===== src/rtl/register_arbiter.sv =====
// register_arbiter: round-robin arbiter sharing one register-set port between host and SD core.
// Optional watchdog enabled by defining REG_ARB_TIMEOUT_EN.
module register_arbiter #(
    parameter int TIMEOUT_CYCLES = 16
) (
    input  logic        clk,
    input  logic        reset,
    input  logic [1:0]  host_req,
    input  logic        host_wnr,
    input  logic [7:0]  host_address,
    input  logic [31:0] host_data_in,
    output logic        host_ack,
    output logic [31:0] host_data_out,
    input  logic [1:0]  core_req,
    input  logic        core_wnr,
    input  logic [7:0]  core_address,
    input  logic [31:0] core_data_in,
    output logic        core_ack,
    output logic [31:0] core_data_out,
    output logic [1:0]  reg_req,
    output logic        reg_wnr,
    output logic [7:0]  reg_address,
    output logic [31:0] reg_data_in,
    input  logic        reg_ack,
    input  logic [31:0] reg_data_out,
    output logic [1:0]  grant,
    output logic        timeout_err
);
    typedef enum logic [1:0] {IDLE, XFER_HOST, XFER_CORE, RESP} state_t;

    state_t      r_state;
    logic        r_last_core;
    logic [1:0]  r_req;
    logic        r_wnr;
    logic [7:0]  r_address;
    logic [31:0] r_data_in;
    logic [1:0]  r_grant;
    logic        w_host_req;
    logic        w_core_req;
    logic        w_pick_host;
    logic        w_xfer;
    logic        w_timeout;
    logic        w_done;
    logic [31:0] w_rdata;

    assign w_host_req  = |host_req;
    assign w_core_req  = |core_req;
    // On a tie the requester that did not win last time gets the grant.
    assign w_pick_host = w_host_req & (~w_core_req | r_last_core);
    assign w_xfer      = (r_state == XFER_HOST) || (r_state == XFER_CORE);
    assign w_done      = w_xfer & (reg_ack | w_timeout);
    assign w_rdata     = w_timeout ? 32'hFFFF_FFFF : reg_data_out;

    assign reg_req     = w_xfer ? r_req : 2'b00;
    assign reg_wnr     = r_wnr;
    assign reg_address = r_address;
    assign reg_data_in = r_data_in;
    assign grant       = r_grant;

`ifdef REG_ARB_TIMEOUT_EN
    logic [7:0] r_cnt;
    // Fires on the edge where the count of ack-less XFER cycles reaches the limit.
    assign w_timeout = w_xfer & ~reg_ack & ((r_cnt + 8'd1) == 8'(TIMEOUT_CYCLES));
    always_ff @(posedge clk or posedge reset) begin
        if (reset)
            r_cnt <= 8'd0;
        else if (!w_xfer)
            r_cnt <= 8'd0;
        else if (!reg_ack)
            r_cnt <= r_cnt + 8'd1;
    end
`else
    assign w_timeout = 1'b0;
`endif

    always_ff @(posedge clk or posedge reset) begin
        if (reset) begin
            r_state       <= IDLE;
            r_last_core   <= 1'b1;
            r_req         <= 2'b00;
            r_wnr         <= 1'b0;
            r_address     <= 8'd0;
            r_data_in     <= 32'd0;
            r_grant       <= 2'b00;
            host_ack      <= 1'b0;
            core_ack      <= 1'b0;
            host_data_out <= 32'd0;
            core_data_out <= 32'd0;
            timeout_err   <= 1'b0;
        end else begin
            case (r_state)
                IDLE: begin
                    if (w_host_req || w_core_req) begin
                        r_state     <= w_pick_host ? XFER_HOST : XFER_CORE;
                        r_grant     <= w_pick_host ? 2'b01 : 2'b10;
                        r_last_core <= ~w_pick_host;
                        r_req       <= w_pick_host ? host_req : core_req;
                        r_wnr       <= w_pick_host ? host_wnr : core_wnr;
                        r_address   <= w_pick_host ? host_address : core_address;
                        r_data_in   <= w_pick_host ? host_data_in : core_data_in;
                    end
                end
                XFER_HOST, XFER_CORE: begin
                    if (w_done) begin
                        r_state     <= RESP;
                        timeout_err <= w_timeout;
                        host_ack    <= (r_state == XFER_HOST);
                        core_ack    <= (r_state == XFER_CORE);
                        // Writes leave the requester's read data untouched unless the watchdog fired.
                        if (w_timeout || !r_wnr) begin
                            if (r_state == XFER_HOST)
                                host_data_out <= w_rdata;
                            else
                                core_data_out <= w_rdata;
                        end
                    end
                end
                RESP: begin
                    r_state     <= IDLE;
                    r_grant     <= 2'b00;
                    host_ack    <= 1'b0;
                    core_ack    <= 1'b0;
                    timeout_err <= 1'b0;
                end
                default: r_state <= IDLE;
            endcase
        end
    end
endmodule

===== config.mk =====
export PLATFORM = ihp-sg13g2
export DESIGN_NAME = register_arbiter
export DESIGN_NICKNAME = d
export VERILOG_FILES = /design/src/rtl/register_arbiter.sv
export SDC_FILE = /design/constraint.sdc
export NUM_CORES = 1
export LEC_CHECK = 0
export CAP_MARGIN = 20
export CELL_PAD_IN_SITES_DETAIL_PLACEMENT = 0
export CELL_PAD_IN_SITES_GLOBAL_PLACEMENT = 1
export CORE_UTILIZATION = 48
export CTS_CLUSTER_DIAMETER = 150
export DETAILED_ROUTE_END_ITERATION = 8
export DONT_BUFFER_PORTS = 1
export PLACE_DENSITY_LB_ADDON = 0.08
export SLEW_MARGIN = 40
export SYNTH_ARGS = -nofsm -noshare
export SYNTH_HDL_FRONTEND = slang
export SYNTH_SLANG_ARGS = --single-unit

===== constraint.sdc =====
create_clock -name clk -period 2.5 [get_ports clk]
set_input_delay 0.125 -clock clk [delete_from_list [all_inputs] [get_ports clk]]
set_output_delay 0.125 -clock clk [all_outputs]
set_load 0.02 [all_outputs]

==> impl_metrics.json, run 1 <==
{
  "clock_power_share_pct": 19.2,
  "reg2reg_from": "r_state[0]",
  "power_density_mw_per_mm2": 676.9,
  "drt.antenna.violating_nets": 0,
  "clkSinkCount": 114,
  "pwr-share-seq_pct": 58.1,
  "synth_nets": 537,
  "yosysTopAreaCell": "dfrbpq_1",
  "maxCapViolations": 0,
  "worstSkewPairLatency_ns": 0.43,
  "synth-seq-cells": 114,
  "cts_resized": 0,
  "wire_per_inst_um": 32.74,
  "avgSynthCellArea_um2": 21.52,
  "port_buffers": 0,
  "setup_slack_ns": 0.6728,
  "violations": "max-fanout violations",
  "fmax_mhz": 547.3,
  "max_slew_margin_pct": 79.92,
  "cts-htree-levels": 5,
  "synth_ff_type": "dfrbpq_1",
  "viasPerCell": 6.111,
  "first_global_vias": 3916,
  "dp_slack_ns": 1.004,
  "drive_gt1_share_pct": 8.654,
  "grt_first_pass_wirelength_mm": 29.54,
  "drtIter0Drc": 202,
  "path_clk_slew_ns": 0.04,
  "core_area_mm2": 0.01804,
  "period_share_pct": 73.09,
  "internal_power_uw": 5821,
  "start_util_pct": 49.65,
  "hold_viol": 0,
  "nFillCells": 816,
  "fin_total_pwr_uw": 7980,
  "synthesis.area_mm2": 0.008954,
  "startpoint_type": "register",
  "setup_violations": 0,
  "sw_frac_of_total_pct": 27.05,
  "ys_types": 26,
  "ioPinCount": 233,
  "grt_max_degree": 17,
  "worstSetupPathType": "register to register",
  "ys_seq_area_share_pct": 62.38,
  "via_count": 3813,
  "dp_hpwl_mm": 14.88,
  "track_usage_pct": 9.114,
  "grt_setup_unrepaired": "no",
  "fanout_violations": 1,
  "slew_violations": 0,
  "fin_crit_ns": 1.827,
  "finalClockSkew_ns": 0.01020,
  "cts_setup_buffers": 0,
  "grt.overflow.total": 0,
  "rows": 35,
  "hold_class": "input pin to register",
  "gp_routability_congestion": 0.5833,
  "crit_path_start": "r_state[0]",
  "cts_tree": "done",
  "yosysTopAreaCellShare_pct": 62.38,
  "cts_max_path_buffers": 3,
  "yosysWarnings": 1,
  "leakage_uw": 0.4993,
  "status": "finished with violations",
  "worstPathRequired_ns": 2.80,
  "worstPathArrival_ns": 2.13,
  "dpl_cell_area_mm2": 0.008896,
  "dieWidth_um": 171.6,
  "area_growth_pct": 31.65,
  "wl_mm": 20.43,
  "synth_common_cells": "dfrbpq_1, mux2_1, inv_1, nand2_1, a21oi_1",
  "postSynthCellCount": 416,
  "tap_cells": 0,
  "cts_buffers": 49,
  "design_area_mm2": 0.01179,
  "drc": 0,
  "antennaDiodeCount": 0,
  "antenna_found_initial": 0,
  "synth_area_leaders": "dfrbpq_1, mux2_1, a22oi_1",
  "cts_hold_buffers": 102,
  "worstPathMaxFanout": 8,
  "die_h_um": 171.6,
  "p_comb_share_pct": 22.7,
  "tns_ns": 0,
  "hold_start": "reg_ack",
  "ctsRootBufferMaster": "buf_4",
  "irDropWorstVdd_uv": 10070,
  "fp.dieArea_mm2": 0.02944,
  "net-switching-power_uw": 2158,
  "drt-pass1-iter-count": 4,
  "end_kind": "register",
  "nNetsFinal": 733,
  "worst_slew_pin_slew_ns": 0.5035,
  "synth_most_common_cell": "dfrbpq_1"
}
==> cell type report <==
type,count,area (µm²),area share [%]
Clock inverter,14,76.20,0.6464
Timing Repair Buffer,175,2361,20.02
Multi-Input combinational cell,223,2642,22.41
Inverter,48,261.3,2.216
Clock buffer,49,856.4,7.265
Tie cell,1,7.258,0.06157
Sequential cell,114,5585,47.38
==> worst max-delay path: stages, from the launching register on <==
cell and delay (ns):
dfrbpq_1 0.22, buf_1 0.14, nor2_1 0.18, o21ai_1 0.14, buf_1 0.17, buf_1 0.15
buf_1 0.15, a21oi_1 0.10, a22oi_1 0.07, dlygate4sd3_1 0.40
==> metal layers <==
metal / wire (µm) / track usage (%) / share of wire [%] / vias to the layer above
Metal4: 334 / 0 / 1.6 / 0
Metal1: - / - / - / 1927
Metal5: 0 / 0 / 0 / -
Metal3: 8919 / 14.20 / 44 / 54
Metal2: 11180 / 23.19 / 55 / 1832
==> final timing paths <==
check / endpoint / slack, ns / cells past startpoint
worst max-delay path: reg_data_in[29] / 0.67 / 9
worst min-delay path: host_data_out[20] / 0.05 / 2
worst max register to register: reg_data_in[29] / 0.67 / 9
worst min register to register: r_req[1] / 0.29 / 2
max in group asynchronous: core_data_out[6] / 1.36 / 5
min in group asynchronous: core_ack / 0.37 / 2
==> cell families (layout without fill, tap and decap cells) <==
logic type	Yosys count	count (layout)	share of synthesized area [%]
flops	114	114	62.38
mux	64	64	13.01
simple gates	60	60	5.310
buf+inv	78	286	8.046
xor+xnor	1	1	0.1621
compound gates	98	98	11.01
other cells	1	1	0.08107
==> sequential cells by signal (all words and copies together) (netlist names) <==
register	count
core_ack	1
core_data_out	32
grant	2
host_ack	1
host_data_out	32
r_last_core	1
r_req	2
r_state	2
reg_address	8
reg_data_in	32
reg_wnr	1
==> stage by stage <==
| stage | hold WS (ns) | cells | util [%] |
|---|---|---|---|
| finish | 0.05428 | 624 | 65.36 |
| global route | 0.03275 | 624 | 65.36 |
| CTS | -0.1805 | 606 | 63.73 |
| detailed placement | 0.2327 | 441 | 49.33 |
| global placement | 0.2305 | 441 | 49.33 |
| floorplan | 0.2242 | 416 | - |
==> power groups by stage <==
stage / Clock [µW] / Sequential (µW) / Combinational [µW]
2_1_floorplan: 0 / 4450 / 1080
3_3_place_gp: 0 / 4690 / 1130
3_5_place_dp: 0 / 4690 / 1160
4_1_cts: 1550 / 4670 / 1750
5_1_grt: 1650 / 4730 / 1990
6_report: 1530 / 4640 / 1810
==> cell usage in the layout, fill, tap and decap left out <==
cell type,Yosys,layout
nand4_1,1,1
buf_8,9,16
a22oi_1,43,43
tielo,1,1
nor2_1,2,2
nand2b_2,1,1
and2_1,4,4
inv_1,48,62
dlygate4sd3_1,0,120
nand2b_1,1,1
nand3_1,1,1
mux2_1,62,62
buf_2,7,1
xor2_1,1,1
dfrbpq_1,114,114
mux2_2,2,2
and3_1,1,1
o21ai_1,6,6
a21o_1,1,1
nor3_2,1,1
buf_1,7,54
nand2_1,46,46
a221oi_1,3,3
buf_4,6,33
a21oi_1,45,45
or2_1,2,2
No activity file was read; power rests on OpenSTA's default activity.
==> run 2: changes to the inputs <==
--- a/config.mk
+++ b/config.mk
@@ -8,7 +8,7 @@
 export CAP_MARGIN = 20
 export CELL_PAD_IN_SITES_DETAIL_PLACEMENT = 0
 export CELL_PAD_IN_SITES_GLOBAL_PLACEMENT = 1
-export CORE_UTILIZATION = 48
+export CORE_UTILIZATION = 44
 export CTS_CLUSTER_DIAMETER = 150
 export DETAILED_ROUTE_END_ITERATION = 8
 export DONT_BUFFER_PORTS = 1
==> constraint.sdc (replaced) <==
create_clock -name clk -period 1.6 [get_ports clk]
set_input_delay 0.08 -clock clk [delete_from_list [all_inputs] [get_ports clk]]
set_output_delay 0.08 -clock clk [all_outputs]
set_load 0.02 [all_outputs]
==> impl_metrics.json, run 2 (synthesis gave the netlist of run 1 again) <==
{
  "status": "finished with violations",
  "violations": "max-fanout violations",
  "wl_metal4_um": 748,
  "viasPerCell": 6.120,
  "first_global_vias": 3954,
  "layout_common_cells": "dlygate4sd3_1, dfrbpq_1, mux2_1",
  "reg2reg_depth": 8,
  "final_cell_count_no_fill": 632,
  "dpl_cell_area_mm2": 0.009016,
  "max_slew_margin_pct": 88.28,
  "worstPathRequired_ns": 1.84,
  "end_kind": "register",
  "die_h_um": 177.7,
  "fin_crit_ns": 1.503,
  "metal3_length_mm": 9.599,
  "track_usage_pct": 9.139,
  "grt.overflow.total": 0,
  "worstSkewPairLatency_ns": 0.37,
  "leakage_uw": 0.5891,
  "drt-pass1-iter-count": 4,
  "hold_class": "input pin to register",
  "ctsRootBufferMaster": "buf_8",
  "startpoint_type": "register",
  "irDropWorstVdd_uv": 9467,
  "grt_setup_unrepaired": "yes",
  "wl_mm": 21.97,
  "finalClockSkew_ns": 0.01120,
  "cts_tree": "done",
  "area_growth_pct": 40.65,
  "grt_first_pass_wirelength_mm": 31.59,
  "nFillCells": 892,
  "hold_viol": 0,
  "worstSetupPathType": "register to register",
  "grt_max_degree": 17,
  "multi_input_area_mm2": 0.002651,
  "fp.dieArea_mm2": 0.03156,
  "regToRegEndpoint": "reg_data_in[28]",
  "rows": 37,
  "slew_violations": 0,
  "drive_gt1_share_pct": 12.66,
  "path_clk_slew_ns": 0.02,
  "fmax_mhz": 665.5,
  "start_util_pct": 45.06,
  "cts_buffers": 49,
  "worstPathMaxFanout": 8,
  "tap_cells": 0,
  "cts-htree-levels": 5,
  "drtIter0Drc": 212,
  "ff2ff_setup_slack_ns": 0.1,
  "worst_slew_pin_slew_ns": 0.2939,
  "drc": 0,
  "design_area_mm2": 0.01259,
  "reg2reg_from": "r_state[0]",
  "cp-endpoint": "reg_data_in[28]",
  "wire_per_inst_um": 34.77,
  "antennaDiodeCount": 0,
  "period_share_pct": 93.92,
  "port_buffers": 0,
  "mostFrequentLayoutCell": "dlygate4sd3_1",
  "cts_setup_buffers": 0,
  "nNetsFinal": 741,
  "dpl.cell_count": 448,
  "fin_util_pct": 63.38,
  "dp_hpwl_mm": 15.72,
  "via_count": 3868,
  "worstPathArrival_ns": 1.74,
  "maxCapViolations": 0,
  "core_area_mm2": 0.01987,
  "crit_path_start": "r_state[0]",
  "worst_hold_slack_ns": 0.1256,
  "wl_metal2_mm": 11.63,
  "power_density_mw_per_mm2": 1124,
  "tns_ns": 0,
  "antenna_found_initial": 0,
  "clkSinkCount": 114,
  "setup_violations": 0,
  "cts_max_path_buffers": 3,
  "ioPinCount": 233,
  "dieWidth_um": 177.7,
  "fanout_violations": 1,
  "seqCellArea_mm2": 0.005585,
  "drt.antenna.violating_nets": 0,
  "gp_routability_congestion": 0.6049
}
==> run 2: cell types whose count changed in the layout (fill, tap and decap cells not counted), sizes merged <==
cell	change
dlygate4sd3	+1
buf	+7
==> run 2: timing repair <==
action,CTS,global route
resized for setup,0,8
setup endpoints to repair,0,22
hold buffers,103,18
endpoints found under the hold margin,114,17
==> run 2: cell type report <==
type	instances	share of cell area, %
clock buffer	49	11.94
clock inverter	14	0.6051
inverter	48	2.089
multi-input combinational	223	21.05
sequential	114	44.34
tie	1	0.05763
timing repair buffer	183	19.91
==> run 2: worst min-delay path by stage <==
stage	cells after the start	slack, ns	endpoint	startpoint
after floorplan	2	0.18	reg_data_in[8]	core_data_in[8]
after global placement	2	0.19	reg_data_in[4]	core_data_in[4]
after detailed placement	2	0.19	reg_data_in[4]	core_data_in[4]
after CTS	2	-0.16	reg_address[3]	host_address[3]
after global routing	3	0.13	host_data_out[1]	reg_ack
final	4	0.13	r_req[1]	core_req[1]
==> run 2: per-stage QoR <==
stage          total power (µW)  setup slack, ns
3_5_place_dp               9235           0.3457
5_1_grt                   14750        -0.001448
3_3_place_gp               9199           0.4114
2_1_floorplan              8638           0.3131
4_1_cts                   14100         0.007557
6_report                  14150          0.09733
==> run 2: per-layer routing <==
layer / GRT usage, % / part of all wire [%]
Metal5: 0 / 0
Metal2: 23.66 / 53
Metal3: 13.94 / 44
Metal4: 0 / 3.4
==> run 2: worst max-delay path: stages, from the launching register on <==
cell,delay [ns]
dfrbpq_1,0.21
nor2_2,0.12
o21ai_1,0.12
buf_4,0.12
buf_2,0.11
buf_1,0.14
a21oi_1,0.10
a22oi_1,0.07
dlygate4sd3_1,0.40
==> run 2: power by group <==
part / internal, µW / total (µW) / switching [µW]
logic: 1670 / 2730 / 1060
clock network: 2980 / 4140 / 1160
registers: 5810 / 7290 / 1480
==> run 3: changes to the inputs <==
--- a/config.mk
+++ b/config.mk
@@ -5,13 +5,14 @@
 export SDC_FILE = /design/constraint.sdc
 export NUM_CORES = 1
 export LEC_CHECK = 0
+export ABC_AREA = 1
+export BUFFER_PORTS_ARGS = -buffer_cell sg13g2_buf_2
 export CAP_MARGIN = 20
 export CELL_PAD_IN_SITES_DETAIL_PLACEMENT = 0
 export CELL_PAD_IN_SITES_GLOBAL_PLACEMENT = 1
-export CORE_UTILIZATION = 44
+export CORE_UTILIZATION = 35
 export CTS_CLUSTER_DIAMETER = 150
 export DETAILED_ROUTE_END_ITERATION = 8
-export DONT_BUFFER_PORTS = 1
 export PLACE_DENSITY_LB_ADDON = 0.08
 export SLEW_MARGIN = 40
 export SYNTH_ARGS = -nofsm -noshare
==> impl_metrics.json, run 3 <==
{
  "worst_slew_pin_slew_ns": 0.2496,
  "ys_types": 21,
  "reg2reg_from": "r_state[0]",
  "yosysTopAreaCellShare_pct": 55.51,
  "grt.overflow.total": 0,
  "groute.layer.metal3.usage_pct": 13.72,
  "power_density_mw_per_mm2": 968.5,
  "maxCapViolations": 0,
  "design_area_mm2": 0.01548,
  "worstPathArrival_ns": 1.73,
  "drt-pass1-iter-count": 4,
  "max_slew_margin_pct": 90.04,
  "wire_per_inst_um": 25.07,
  "drtIter0Drc": 168,
  "wl_mm": 26.50,
  "cts_buffers": 49,
  "ys_seq_area_share_pct": 55.51,
  "rows": 44,
  "worstPathRequired_ns": 1.84,
  "slew_violations": 0,
  "cts_max_path_buffers": 3,
  "startpoint_type": "input pin",
  "finalClockSkew_ns": 0.008099,
  "irDropWorstVdd_uv": 9202,
  "synthesis.area_mm2": 0.01006,
  "setup_violations": 0,
  "mostFrequentLayoutCell": "buf_2",
  "area_growth_pct": 53.85,
  "drive_gt1_share_pct": 30.84,
  "cts_tree": "done",
  "drc": 0,
  "metal4_usage_pct": 0,
  "worstPathMaxFanout": 7,
  "fin_total_pwr_uw": 14990,
  "period_share_pct": 92.75,
  "fin_crit_ns": 1.484,
  "final_cell_count_no_fill": 1057,
  "yosysWarnings": 1,
  "dpl.cell_count": 882,
  "synth_area_leaders": "dfrbpq_1, nand2_1, o21ai_1",
  "ctsRootBufferMaster": "buf_8",
  "die_h_um": 204.5,
  "drt.antenna.violating_nets": 0,
  "postSynthCellCount": 616,
  "leakage_uw": 0.9273,
  "regToRegEndpoint": "reg_data_in[13]",
  "worstSkewPairLatency_ns": 0.37,
  "dieWidth_um": 204.5,
  "seqCellArea_mm2": 0.005585,
  "clkSinkCount": 114,
  "synth_nets": 737,
  "viasPerCell": 5.029,
  "yosysTopAreaCell": "dfrbpq_1",
  "layout_common_cells": "buf_2, nand2_1, dfrbpq_1",
  "cts-htree-levels": 5,
  "path_clk_slew_ns": 0.02,
  "ioPinCount": 233,
  "tap_cells": 0,
  "antennaDiodeCount": 0,
  "gp_routability_congestion": 0.5792,
  "grt_first_pass_wirelength_mm": 40.42,
  "hold_viol": 0,
  "port_buffers": 231,
  "ff2ff_setup_slack_ns": 0.13,
  "hold_start": "host_data_in[20]",
  "via_count": 5316,
  "synth-seq-cells": 114,
  "multi_input_area_mm2": 0.003562,
  "status": "finished with violations",
  "grt_max_degree": 17,
  "nNetsFinal": 1166,
  "fanout_violations": 1,
  "reg2reg_depth": 10,
  "end_kind": "register",
  "worstSetupPathType": "input pin to register",
  "dp_hpwl_mm": 20.25,
  "synth_common_cells": "nand2_1, dfrbpq_1, o21ai_1",
  "fp.dieArea_mm2": 0.04184,
  "synth_most_common_cell": "nand2_1",
  "violations": "max-fanout violations",
  "synth_ff_type": "dfrbpq_1",
  "antenna_found_initial": 0,
  "avgSynthCellArea_um2": 16.33,
  "core_area_mm2": 0.02810,
  "hold_class": "input pin to register",
  "nFillCells": 1559,
  "fin_util_pct": 55.08,
  "fmax_mhz": 673.9,
  "grt-busiest-layer": "Metal2",
  "track_usage_pct": 8.482,
  "start_util_pct": 35.80,
  "dpl_cell_area_mm2": 0.01207,
  "cp-endpoint": "r_req[0]",
  "metal2_usage_pct": 20.96,
  "worst_hold_slack_ns": 0.008356,
  "first_global_vias": 5860,
  "crit_path_start": "core_req[0]"
}
run 3: metrics by stage:
stage | TNS (ns) | worst slack, ns
floorplan | 0 | 0.3131
global placement | 0 | 0.3692
detailed placement | 0 | 0.3312
CTS | 0 | 0.01769
global route | -0.004288 | -0.004288
finish | 0 | 0.1161
run 3: layout make-up:
type,count,area share (%)
sequential,114,36.08
timing repair buffer,416,29.05
multi-input combinational,420,23.01
clock buffer,49,9.718
inverter,43,1.606
clock inverter,14,0.4923
tie,1,0.04689
run 3: routing by layer:
layer	wire, µm	part of all wire [%]	vias up
Metal1	-	-	2899
Metal2	14400	54	2383
Metal3	11950	45	32
Metal4	141	0.53	2
Metal5	7	0.026	-
run 3: power by group:
group | internal, µW | switching, µW
clock | 2980 | 1160
combinational | 2180 | 2460
sequential | 5720 | 487
run 3: worst min-delay path by stage:
stage / cells past startpoint / end
global placement: 3 / core_data_out[27]
finish: 5 / reg_data_in[20]
global route: 5 / reg_data_in[7]
CTS: 5 / reg_data_in[20]
floorplan: 2 / r_req[0]
detailed placement: 3 / core_data_out[29]
run 3: cells by family (layout without fill, tap and decap cells):
kind of cell           count (synthesis)  count (layout)  share of synthesized area (%)
AO/OA/AOI/OAI                         72              72                          6.546
buffers and inverters                 81             522                          9.053
flip-flops                           114             114                          55.51
multiplexers                           2               2                         0.3607
other                                  1               1                        0.07214
AND/OR/NAND/NOR                      346             346                          28.46
run 3: critical path: stages:
cell           delay [ns]
dlygate4sd3_1        0.36
buf_2                0.09
nor2_1               0.12
nor2_2               0.12
o21ai_1              0.10
dlygate4sd3_1        0.39
a21oi_1              0.07
dlygate4sd3_1        0.39
run 3: what timing repair did:
| action | 4_1_cts | 5_1_grt |
|---|---|---|
| hold buffers | 111 | 0 |
| setup endpoints to repair | 0 | 30 |
| hold endpoints to repair | 111 | 0 |
| resized for setup | 0 | 2 |
| setup buffers | 0 | 1 |
